==> src/rtl/prio_enc_pipe_if.sv <==
// Bundle of the request and result handshake signals of prio_enc_pipe.
// The slave modport is the encoder. The master modport is whoever produces
// requests and consumes results.
//
// Handshake rules, for both sides:
//   - A transfer happens on a rising clk edge where valid and ready are both high.
//   - A producer holds its valid and data stable until the transfer happens.
//   - in_ready may depend combinationally on out_ready. This lets a full
//     stage refill in the same cycle it drains.
interface prio_enc_pipe_if #(
  parameter int N     = 8,
  parameter int IDX_W = 3
);
  logic [N-1:0]     req;
  logic             in_valid;
  logic             in_ready;
  logic [IDX_W-1:0] Y;
  logic [N-1:0]     grant;
  logic             valid;
  logic [IDX_W:0]   cnt;
  logic             out_valid;
  logic             out_ready;

  modport slave (
    input  req, in_valid, out_ready,
    output in_ready, Y, grant, valid, cnt, out_valid
  );

  modport master (
    output req, in_valid, out_ready,
    input  in_ready, Y, grant, valid, cnt, out_valid
  );
endinterface

==> src/rtl/prio_enc_pipe.sv <==
// One-stage pipelined priority encoder with a population count.
// Each accepted request vector produces one result:
//   - Y: the index of the winning request.
//   - grant: the one-hot form of Y.
//   - valid: high when any request bit was set.
//   - cnt: the number of set request bits.
// By default the priority is fixed, and the highest set index wins.
// Defining the macro PRIO_ENC_RR_EN switches to round-robin priority. In that
// mode the search starts at the register ptr and moves downward, wrapping around.
module prio_enc_pipe #(
  parameter int N     = 8,
  parameter int IDX_W = 3
) (
  input  logic             clk,
  input  logic             rst_n,
  prio_enc_pipe_if.slave   bus,
  output logic             dbg_state,
  output logic [IDX_W-1:0] dbg_ptr
);

  typedef enum logic {EMPTY = 1'b0, FULL = 1'b1} state_t;

  state_t           state;
  logic [IDX_W-1:0] y_q;
  logic [N-1:0]     grant_q;
  logic             valid_q;
  logic [IDX_W:0]   cnt_q;

  logic             in_hs;
  logic [IDX_W-1:0] ptr_cur;
  logic             found;
  logic [IDX_W-1:0] win;
  int               idx_i;
  logic [N-1:0]     grant_nxt;
  logic [IDX_W:0]   cnt_nxt;

  // A full stage can still accept a new vector when its result leaves this cycle.
  assign bus.in_ready = (state == EMPTY) || bus.out_ready;
  assign in_hs        = bus.in_valid && bus.in_ready;

  // Search from ptr_cur downward, wrapping from 0 to N-1; the first set bit wins.
  always_comb begin
    found = 1'b0;
    win   = '0;
    idx_i = 0;
    for (int k = 0; k < N; k++) begin
      idx_i = int'(ptr_cur) - k;
      if (idx_i < 0) idx_i = idx_i + N;
      if (!found && bus.req[idx_i]) begin
        found = 1'b1;
        win   = IDX_W'(idx_i);
      end
    end
  end

  // Count every set request bit, regardless of priority.
  always_comb begin
    cnt_nxt = '0;
    for (int i = 0; i < N; i++) begin
      cnt_nxt = cnt_nxt + (IDX_W+1)'(bus.req[i]);
    end
  end

  // Build the one-hot grant; it is all zeros when no request bit is set.
  always_comb begin
    grant_nxt = '0;
    if (found) grant_nxt = N'(1) << win;
  end

`ifdef PRIO_ENC_RR_EN
  logic [IDX_W-1:0] ptr_q;

  // After a win, ptr moves just below the winner so that bit has lowest priority next.
  always_ff @(posedge clk or negedge rst_n) begin
    if (!rst_n) begin
      ptr_q <= IDX_W'(N-1);
    end else if (in_hs && found) begin
      ptr_q <= (win == '0) ? IDX_W'(N-1) : win - IDX_W'(1);
    end
  end

  assign ptr_cur = ptr_q;
`else
  // Fixed priority is round-robin with the pointer held at the top bit.
  assign ptr_cur = IDX_W'(N-1);
`endif

  // Output stage FSM and result registers. Results only change on an accepted input.
  always_ff @(posedge clk or negedge rst_n) begin
    if (!rst_n) begin
      state   <= EMPTY;
      y_q     <= '0;
      grant_q <= '0;
      valid_q <= 1'b0;
      cnt_q   <= '0;
    end else begin
      if (in_hs) begin
        state   <= FULL;
        y_q     <= win;
        grant_q <= grant_nxt;
        valid_q <= found;
        cnt_q   <= cnt_nxt;
      end else if (state == FULL && bus.out_ready) begin
        state <= EMPTY;
      end
    end
  end

  assign bus.out_valid = (state == FULL);
  assign bus.Y         = y_q;
  assign bus.grant     = grant_q;
  assign bus.valid     = valid_q;
  assign bus.cnt       = cnt_q;

  assign dbg_state = state;
  assign dbg_ptr   = ptr_cur;

endmodule

==> src/flat_wrapper.sv <==
// flat-port wrapper written by rule: the top's interface ports become plain ports
module prio_enc_pipe_flat 
#(
  parameter int N     = 8,
  parameter int IDX_W = 3
)
  (clk, rst_n, dbg_state, dbg_ptr, bus_req, bus_in_valid, bus_out_ready, bus_in_ready, bus_Y, bus_grant, bus_valid, bus_cnt, bus_out_valid);
  prio_enc_pipe_if #(.N(N), .IDX_W(IDX_W)) bus_i ();
  input  logic clk;
  input  logic rst_n;
  output logic dbg_state;
  output logic [IDX_W-1:0] dbg_ptr;
  input wire logic [$bits(bus_i.req)-1:0] bus_req;
  input wire logic [$bits(bus_i.in_valid)-1:0] bus_in_valid;
  input wire logic [$bits(bus_i.out_ready)-1:0] bus_out_ready;
  output wire logic [$bits(bus_i.in_ready)-1:0] bus_in_ready;
  output wire logic [$bits(bus_i.Y)-1:0] bus_Y;
  output wire logic [$bits(bus_i.grant)-1:0] bus_grant;
  output wire logic [$bits(bus_i.valid)-1:0] bus_valid;
  output wire logic [$bits(bus_i.cnt)-1:0] bus_cnt;
  output wire logic [$bits(bus_i.out_valid)-1:0] bus_out_valid;
  assign bus_i.req = bus_req;
  assign bus_i.in_valid = bus_in_valid;
  assign bus_i.out_ready = bus_out_ready;
  assign bus_in_ready = bus_i.in_ready;
  assign bus_Y = bus_i.Y;
  assign bus_grant = bus_i.grant;
  assign bus_valid = bus_i.valid;
  assign bus_cnt = bus_i.cnt;
  assign bus_out_valid = bus_i.out_valid;
  prio_enc_pipe #(.N(N), .IDX_W(IDX_W)) u_core (.clk(clk), .rst_n(rst_n), .bus(bus_i), .dbg_state(dbg_state), .dbg_ptr(dbg_ptr));
endmodule
==> config.mk <==
export PLATFORM = ihp-sg13g2
export DESIGN_NAME = prio_enc_pipe_flat
export DESIGN_NICKNAME = d
export VERILOG_FILES = /design/src/rtl/prio_enc_pipe_if.sv /design/src/rtl/prio_enc_pipe.sv /design/src/flat_wrapper.sv
export SDC_FILE = /design/constraint.sdc
export NUM_CORES = 1
export LEC_CHECK = 0
export BUFFER_PORTS_ARGS = -buffer_cell sg13g2_buf_2
export CORE_AREA = 18 18 81 84
export CTS_CLUSTER_SIZE = 4
export DETAILED_ROUTE_END_ITERATION = 7
export DIE_AREA = 0 0 99 102
export PLACE_DENSITY = 0.71
export SYNTH_ARGS = -nofsm -noshare
export SYNTH_HDL_FRONTEND = slang
export SYNTH_SLANG_ARGS = --single-unit
==> constraint.sdc <==
create_clock -name clk -period 1.3 [get_ports clk]
set_input_delay 0.13 -clock clk [delete_from_list [all_inputs] [get_ports clk]]
set_output_delay 0.13 -clock clk [all_outputs]
set_load 0.005 [all_outputs]
**Yosys cells after proc, flatten, opt, wreduce, memory -nomap -nowiden**

Index checks and enable logic that the tools add are counted.
W data, S select, Z words.

- Add/sub/neg operators: 7
- Shifts and indexed selects: 1
- Mux-type cells: 19
- Bitwise logic cells: 1
- Reductions and logical operators: 18

Operators with widths:

| kind | number |
|---|---|
| $add A4 B1 Y4 | 6 |
| $mux W3 | 8 |
| $mux W1 | 10 |
| $logic_and A1 B1 Y1 | 9 |
| $mux W8 | 1 |
| $shl A1 B3 Y8 const A | 1 |
| $logic_not A1 Y1 | 7 |
| $add A1 B1 Y2 | 1 |
| $reduce_bool A2 Y1 | 1 |
| $logic_or A1 B1 Y1 | 1 |
| $not A1 Y1 | 1 |

- Flip-flop bits (word level): 17
- Bits of input ports: 12
- Output and inout bits: 22

**Depth between registers and ports, before layout**

Gate-level depths: netlist (run 1).

- Word-level depth: 24
- Depth in mapped cells: 7
- Mapped depth without buffers: 7

**Worst setup path before layout (run 1)**

Ideal clock, no wire load.

- Path kind: input to register
- Start: input bus_req[6]
- End: register u_core.cnt_q[2], in the netlist u_core.bus.cnt[2]
- Setup time: 119 ps
- Arrival time: 966 ps
- Data required time: 1181 ps
- Path slack: 215 ps
- Cell stages on the path: 7
- Path through: xnor2_1 > xnor2_1 > xnor2_1 > nor3_1 > nor4_2 > nand3_1 > nor2b_1

- Longest elaborated chain between the ends: 2

RTL lines:

| element | RTL line | RTL |
|---|---|---|
| start: declaration | flat_wrapper.sv:13 | `input wire logic [$bits(bus_i.req)-1:0] bus_req;` |
| $add A4 B1 Y4 (2 in a row) | prio_enc_pipe.sv:60 | `cnt_nxt = cnt_nxt + (IDX_W+1)'(bus.req[i]);` |
| end signal: assignment | prio_enc_pipe.sv:102 | `cnt_q <= cnt_nxt;` |
| end: declaration | prio_enc_pipe.sv:27 | `logic [IDX_W:0] cnt_q;` |

No other way between the ends.
A chain may end at the register's enable or synchronous reset.

**Worst setup path after layout (run 1)**

Same ends and word-level chain as after synthesis.

==> flow_summary_export.csv, run 1 <==
group,metric,value,unit
run_status,outcome,"finished, final reports clean",
drt,drtPass1Iterations,4,
sta,fmax,895,MHz
floorplanning,dieWidth,99,µm
drt,routed_via_density,5.58,
cts,cts_buffers,5,
synthesis,synth_cell_type_count,24,
setup_path,ff2ff_path_depth,6,
drt,routedWlPerCell,21.8,µm
finish,drive_above_1_share,23.3,%
finish,nFillCells,244,
drt,wirelength,3560,µm
sta,drv_fanout,0,
sta,rsz0062_at_grt,"no",
synthesis,netlist_instances,120,
sta,fin_worst_skew,4.85,ps
sta,setup_viol,0,
job,cap_violations,0,
sta,hold_viol_final,0,
global_routing,grt_max_degree,9,
setup_path,required,1380,ps
place,io_buffers,30,
sta,tightestPinTransition,263,ps
synthesis,syn_area,0.00181,mm²
drt,drt-initial-drc-count,89,
floorplanning,dieArea,0.0101,mm²
cts,ctsHoldBuffers,0,
floorplanning,core_area,0.00401,mm²
synthesis,seq_area_frac_synth,46.0,%
cts,clock_path_buffers,2,
setup_path,cpLargestDelayFamily,"XOR/XNOR gates",
setup_path,cp_max_fo,8,
finish,antenna_cells,0,
sta,min_period,1120,ps
setup_path,worst-path-buf-inv,1,
synthesis,synth_area_leaders,"dfrbpq_1, o21ai_1, nand2_1",
cts,cts.sinks,17,
pwr,peakVddDrop,2200,µV
synthesis,synth.avg_cell_area,15.1,µm²
finish,layoutNonFillerInstCount,163,
drt,vias,910,
cts,clock_latency,180,ps
pwr,power.leakage,122,nW
setup_path,critPathCaptureType,"register",
finish,multi_input_area,893,µm²
synthesis,ys_ff_latch,17,
global_routing,grt_pass1_vias,895,
setup_path,crit_slowest_cell,"xnor2_1",
place,dp_hpwl,2930,µm
cts,cts-root-buf,"buf_2",
sta,setup_tns,0,ps
synthesis,yosysTopAreaCell,"dfrbpq_1",
min_path,hold_path_class,"in2reg",
finish,register_area,833,µm²
place,dp_cells,155,
setup_path,max_stage_delay,250,ps
global_routing,antenna_found_initial,0,
global_routing,track_usage,5.14,%
floorplanning,n_tap_cell,0,
cts,h-tree-depth,2,
global_routing,grt_pass1_wl,5620,µm
synthesis,ys_warn_count,1,
finish,final_area,0.00218,mm²
drt,drc_errors,0,
setup_path,cp-start-kind,"primary input",
sta,finalCritPeriodShare,85.9,%
drt,route.metal3.wl,1460,µm
pwr,powerDensity,554,mW/mm²
cts,ctsResizeCount,0,
global_routing,grt-ovfl-total,0,
setup_path,path_common_cell,"xnor2_1",
finish,area_delta_synth_final,20.4,%
min_path,whs_path_depth,2,
floorplanning,fp.dieH,102,µm
sta,maxSlewHeadroom,89.5,%
sta,maxSlewViolCount,0,
synthesis,synth_top_area_share,46.0,%
drt,wl_metal4,68,µm
setup_path,crit_cells,8,
place,gp_congestion,0.490,
setup_path,cp.arrival,1190,ps
cts,clk_pin_slew_worst_paths,60,ps
setup_path,cp_cell_sequence,"buf_2 -> xnor2_1 -> xnor2_1 -> xnor2_1 -> nor3_1 -> nor4_2 -> nand3_1 -> nor2b_1",
drt,wl_metal2,2030,µm
finish,fin_nets,174,
floorplanning,start_util,45.2,%
pwr,power,1.21,mW
drt,drt.antenna.violating_nets,0,
floorplanning,io-pin-count,34,
place,dpl-instance-area,0.00212,mm²
floorplanning,rows,17,
cts,cts_tree,"built",
setup_path,setup.worst_path.class,"in2reg",
cts,postCtsSetupBuffers,0,
-- per-stage QoR --
stage / utilization, % / setup WS (ps) / hold WS (ps)
after global routing: 54.4 / 95.7 / 95.6
final: 54.4 / 183 / 112
after floorplan: - / 215 / 227
after CTS: 54.4 / 214 / 103
after detailed placement: 52.9 / 10.4 / 276
after global placement: 52.9 / 64.7 / 271
-- per-layer routing --
| layer | part of all wire (%) | track usage, % |
|---|---|---|
| Metal2 | 57 | 14.0 |
| Metal3 | 41 | 7.28 |
| Metal4 | 1.9 | 0 |
| Metal5 | 0 | 0 |
-- logic make-up after synthesis --
| family | Yosys count | synth area share (%) |
|---|---|---|
| AOI/OAI and AO/OA | 25 | 13.3 |
| xor gates and xnor gates | 9 | 7.21 |
| buffers and inverters | 12 | 4.31 |
| DFF | 17 | 46.0 |
| muxes | 2 | 2.00 |
| other | 1 | 0.401 |
| and+or+nand+nor | 54 | 26.8 |
-- worst register-to-register path: stages (launching register included) --
cell and delay [ps]:
dfrbpq_1 210, nand2b_1 90, nand2_1 120, buf_1 190
buf_1 130, a22oi_1 80, inv_1 40
-- cell usage in the layout (no fill, tap or decap), drive strengths merged --
cell type / count
nand3: 5
mux2: 2
nor2: 4
inv: 8
nor2b: 1
and4: 1
nor3: 7
or2: 3
o21ai: 17
a21oi: 3
and3: 1
and2: 1
dfrbpq: 17
buf: 45
nand3b: 1
tiehi: 3
nand2b: 6
nand4: 4
a21o: 3
a22oi: 2
nor4: 1
xnor2: 9
nand2: 19
-- layout make-up --
class | count | area share, %
clock buffers | 5 | 2.08
clock inverters | 3 | 0.749
inverters | 5 | 1.25
multi-input cells | 90 | 40.9
flip-flops and latches | 17 | 38.2
tie cells | 3 | 0.998
repair buffers | 40 | 15.8
-- power by group --
part | switching, mW | total (mW) | internal [mW]
clock network | 0.121 | 0.204 | 0.0834
logic | 0.118 | 0.225 | 0.107
registers | 0.0162 | 0.780 | 0.763
total | 0.255 | 1.21 | 0.953
-- path summary, 6_finish.rpt --
path	start	endpoint	slack (ps)
worst max-delay path	bus_req[6]	u_core.bus.cnt[2]$_DFFE_PN0P_	180
worst min-delay path	bus_in_valid	u_core.bus.out_valid$_DFFE_PN0P_	110
worst max register to register	u_core.bus.out_valid$_DFFE_PN0P_	u_core.bus.grant[4]$_DFFE_PN0P_	350
worst min register to register	u_core.bus.cnt[0]$_DFFE_PN0P_	u_core.bus.cnt[0]$_DFFE_PN0P_	290
max in group asynchronous	rst_n	u_core.bus.valid$_DFFE_PN0P_	830
min in group asynchronous	rst_n	u_core.bus.grant[5]$_DFFE_PN0P_	170
-- synth_stat cells (all sizes together) --
cell type,n
nor2,4
mux2,2
o21ai,17
or2,3
and3,1
and4,1
nand4,4
a22oi,2
xnor2,9
nor3,7
dfrbpq,17
nand3b,1
a21oi,3
nand3,5
tiehi,1
nand2b,6
nor2b,1
nand2,19
buf,7
nor4,1
inv,5
a21o,3
and2,1
-- registers in the layout, indices dropped and copies added, names as in the netlist --
register,cells
u_core.bus.out_valid,1
u_core.bus.grant,8
u_core.bus.valid,1
u_core.bus.Y,3
u_core.bus.cnt,4
Note: power is estimated with default switching activity, not from simulation.
==> run 2, diff against run 1 <==
BUFFER_PORTS_ARGS = default   (was -buffer_cell sg13g2_buf_2)
DONT_BUFFER_PORTS = 1   (was default)
PLACE_DENSITY = 0.61   (was 0.71)
==> run 2 against run 1 <==
  * Total power decreased by 6.0%
  * Die area unchanged
  * Clock power about the same
  * Register-to-register slack got worse by 40 ps
  * Wire length shrank 6.9%
  * Sequential cell count stayed put
  * Clock-buffer cell count is the same
  * Fmax grew 13%
  * First-iteration DRC count increased by 2.2%
  * Setup slack gained 130 ps
  * Largest cell class unchanged
==> flow_summary_export.csv, run 2 (synthesis results as in run 1) <==
group,metric,value,unit
setup_path,path_common_cell,"xnor2_1",
finish,post-route-util,46.7,%
drt,drt.antenna.violating_nets,0,
cts,cts.sinks,17,
pwr,power.leakage,138,nW
global_routing,grt_max_degree,18,
sta,hold_viol_final,0,
drt,routed_via_density,6.34,
drt,route.metal3.wl,1490,µm
global_routing,grt-ovfl-total,0,
drt,wl_metal2,1750,µm
pwr,powerDensity,607,mW/mm²
drt,vias,811,
finish,fin_nets,139,
finish,final_area,0.00187,mm²
setup_path,reg2reg_to,"u_core.bus.valid$_DFFE_PN0P_",
floorplanning,dieWidth,99,µm
sta,hold_slack,27.8,ps
cts,cts-root-buf,"buf_2",
setup_path,required,1380,ps
cts,clk_pin_slew_worst_paths,50,ps
floorplanning,core_area,0.00401,mm²
cts,cts_buffers,5,
sta,maxSlewViolCount,0,
run_status,outcome,"finished, final reports clean",
setup_path,cp-endpoint,"u_core.bus.cnt[2]$_DFFE_PN0P_",
place,dpl-instance-area,0.00181,mm²
sta,fmax,1010,MHz
cts,postCtsSetupBuffers,0,
setup_path,max_stage_delay,250,ps
finish,nFillCells,255,
setup_path,crit_slowest_cell,"xnor2_1",
setup_path,setup.worst_path.class,"in2reg",
drt,wirelength,3320,µm
cts,clock_latency,190,ps
cts,ctsHoldBuffers,0,
sta,tightestPinTransition,276,ps
drt,drtPass1Iterations,4,
place,dp_hpwl,2610,µm
global_routing,grt_pass1_wl,5490,µm
floorplanning,n_tap_cell,0,
cts,cts_tree,"built",
finish,largest_reg_flops,8,
setup_path,r2r_slack,310,ps
finish,layout_common_cells,"nand2_1, o21ai_1, dfrbpq_1",
place,dpl_worst_slack,103,ps
pwr,peakVddDrop,2330,µV
drt,routedWlPerCell,25.9,µm
place,io_buffers,0,
sta,maxSlewHeadroom,89.0,%
finish,antenna_cells,0,
setup_path,critPathLaunch,"bus_req[6]",
cts,clock_path_buffers,2,
drt,drc_errors,0,
sta,finalWorstSetupSlack,308,ps
global_routing,track_usage,5.09,%
min_path,hold_path_class,"in2async",
place,gp_congestion,0.546,
sta,drv_fanout,0,
drt,wl_metal4,67,µm
setup_path,cp_cell_sequence,"xnor2_1 -> xnor2_1 -> xnor2_1 -> nor3_1 -> nor4_2 -> nand3_1 -> nor2b_1",
sta,min_period,992,ps
sta,setup_tns,0,ps
finish,drive_above_1_share,6.25,%
floorplanning,rows,17,
job,cap_violations,0,
setup_path,critPathCaptureType,"register",
floorplanning,start_util,45.2,%
setup_path,r2r-start,"u_core.bus.out_valid$_DFFE_PN0P_",
setup_path,cp_max_fo,8,
setup_path,ff2ff_path_depth,4,
cts,ctsResizeCount,0,
sta,setup_viol,0,
global_routing,antenna_found_initial,0,
sta,rsz0062_at_grt,"no",
floorplanning,fp.dieH,102,µm
floorplanning,io-pin-count,34,
drt,drt-initial-drc-count,91,
sta,finalCritPeriodShare,76.3,%
floorplanning,dieArea,0.0101,mm²
setup_path,cp-start-kind,"primary input",
finish,area_delta_synth_final,3.41,%
sta,fin_worst_skew,1.08,ps
global_routing,grt_pass1_vias,865,
setup_path,cp.arrival,1080,ps
cts,h-tree-depth,2,
finish,final_common_cell,"nand2_1",
==> run 2: how the worst min path moves through the flow <==
stage                                             to  slack [ps]  depth (start not counted)
CTS                 u_core.bus.out_valid$_DFFE_PN0P_          20                          1
floorplan                u_core.bus.Y[0]$_DFFE_PN0P_         230                          0
global route        u_core.bus.out_valid$_DFFE_PN0P_         0.3                          1
finish              u_core.bus.out_valid$_DFFE_PN0P_          30                          0
global placement    u_core.bus.out_valid$_DFFE_PN0P_         230                          1
detailed placement  u_core.bus.out_valid$_DFFE_PN0P_         230                          1
==> run 2: critical path: cells and delay by family <==
kind | cells | cell delay [ps]
simple gates | 4 | 460
xor+xnor | 3 | 480
==> run 2: routing by layer <==
| metal | share of wire (%) | global-route usage, % | vias to the layer above |
|---|---|---|---|
| Metal5 | 0.18 | 0 | - |
| Metal4 | 2.0 | 0.0940 | 3 |
| Metal3 | 45 | 7.62 | 14 |
| Metal2 | 53 | 13.2 | 363 |
| Metal1 | - | - | 431 |
==> run 2: metrics by stage <==
stage	power, mW	std cells
2_1_floorplan	0.915	122
3_3_place_gp	0.944	120
3_5_place_dp	0.948	120
4_1_cts	1.15	128
5_1_grt	1.20	128
6_report	1.14	128
==> run 2: area by class of cell <==
cell class | count | area [µm²] | area share [%]
repair buffers | 5 | 36.3 | 1.94
clock buffers | 5 | 45.4 | 2.42
flip-flops and latches | 17 | 833 | 44.5
tie cells | 3 | 21.8 | 1.16
inverters | 5 | 27.2 | 1.45
clock inverters | 3 | 16.3 | 0.872
multi-input cells | 90 | 893 | 47.7
==> run 2: where the power goes <==
part           internal, mW  total, mW  switching, mW
combinational        0.0651      0.144         0.0788
sequential            0.765      0.790         0.0250
clock                0.0832      0.202          0.119
total                 0.913       1.14          0.223
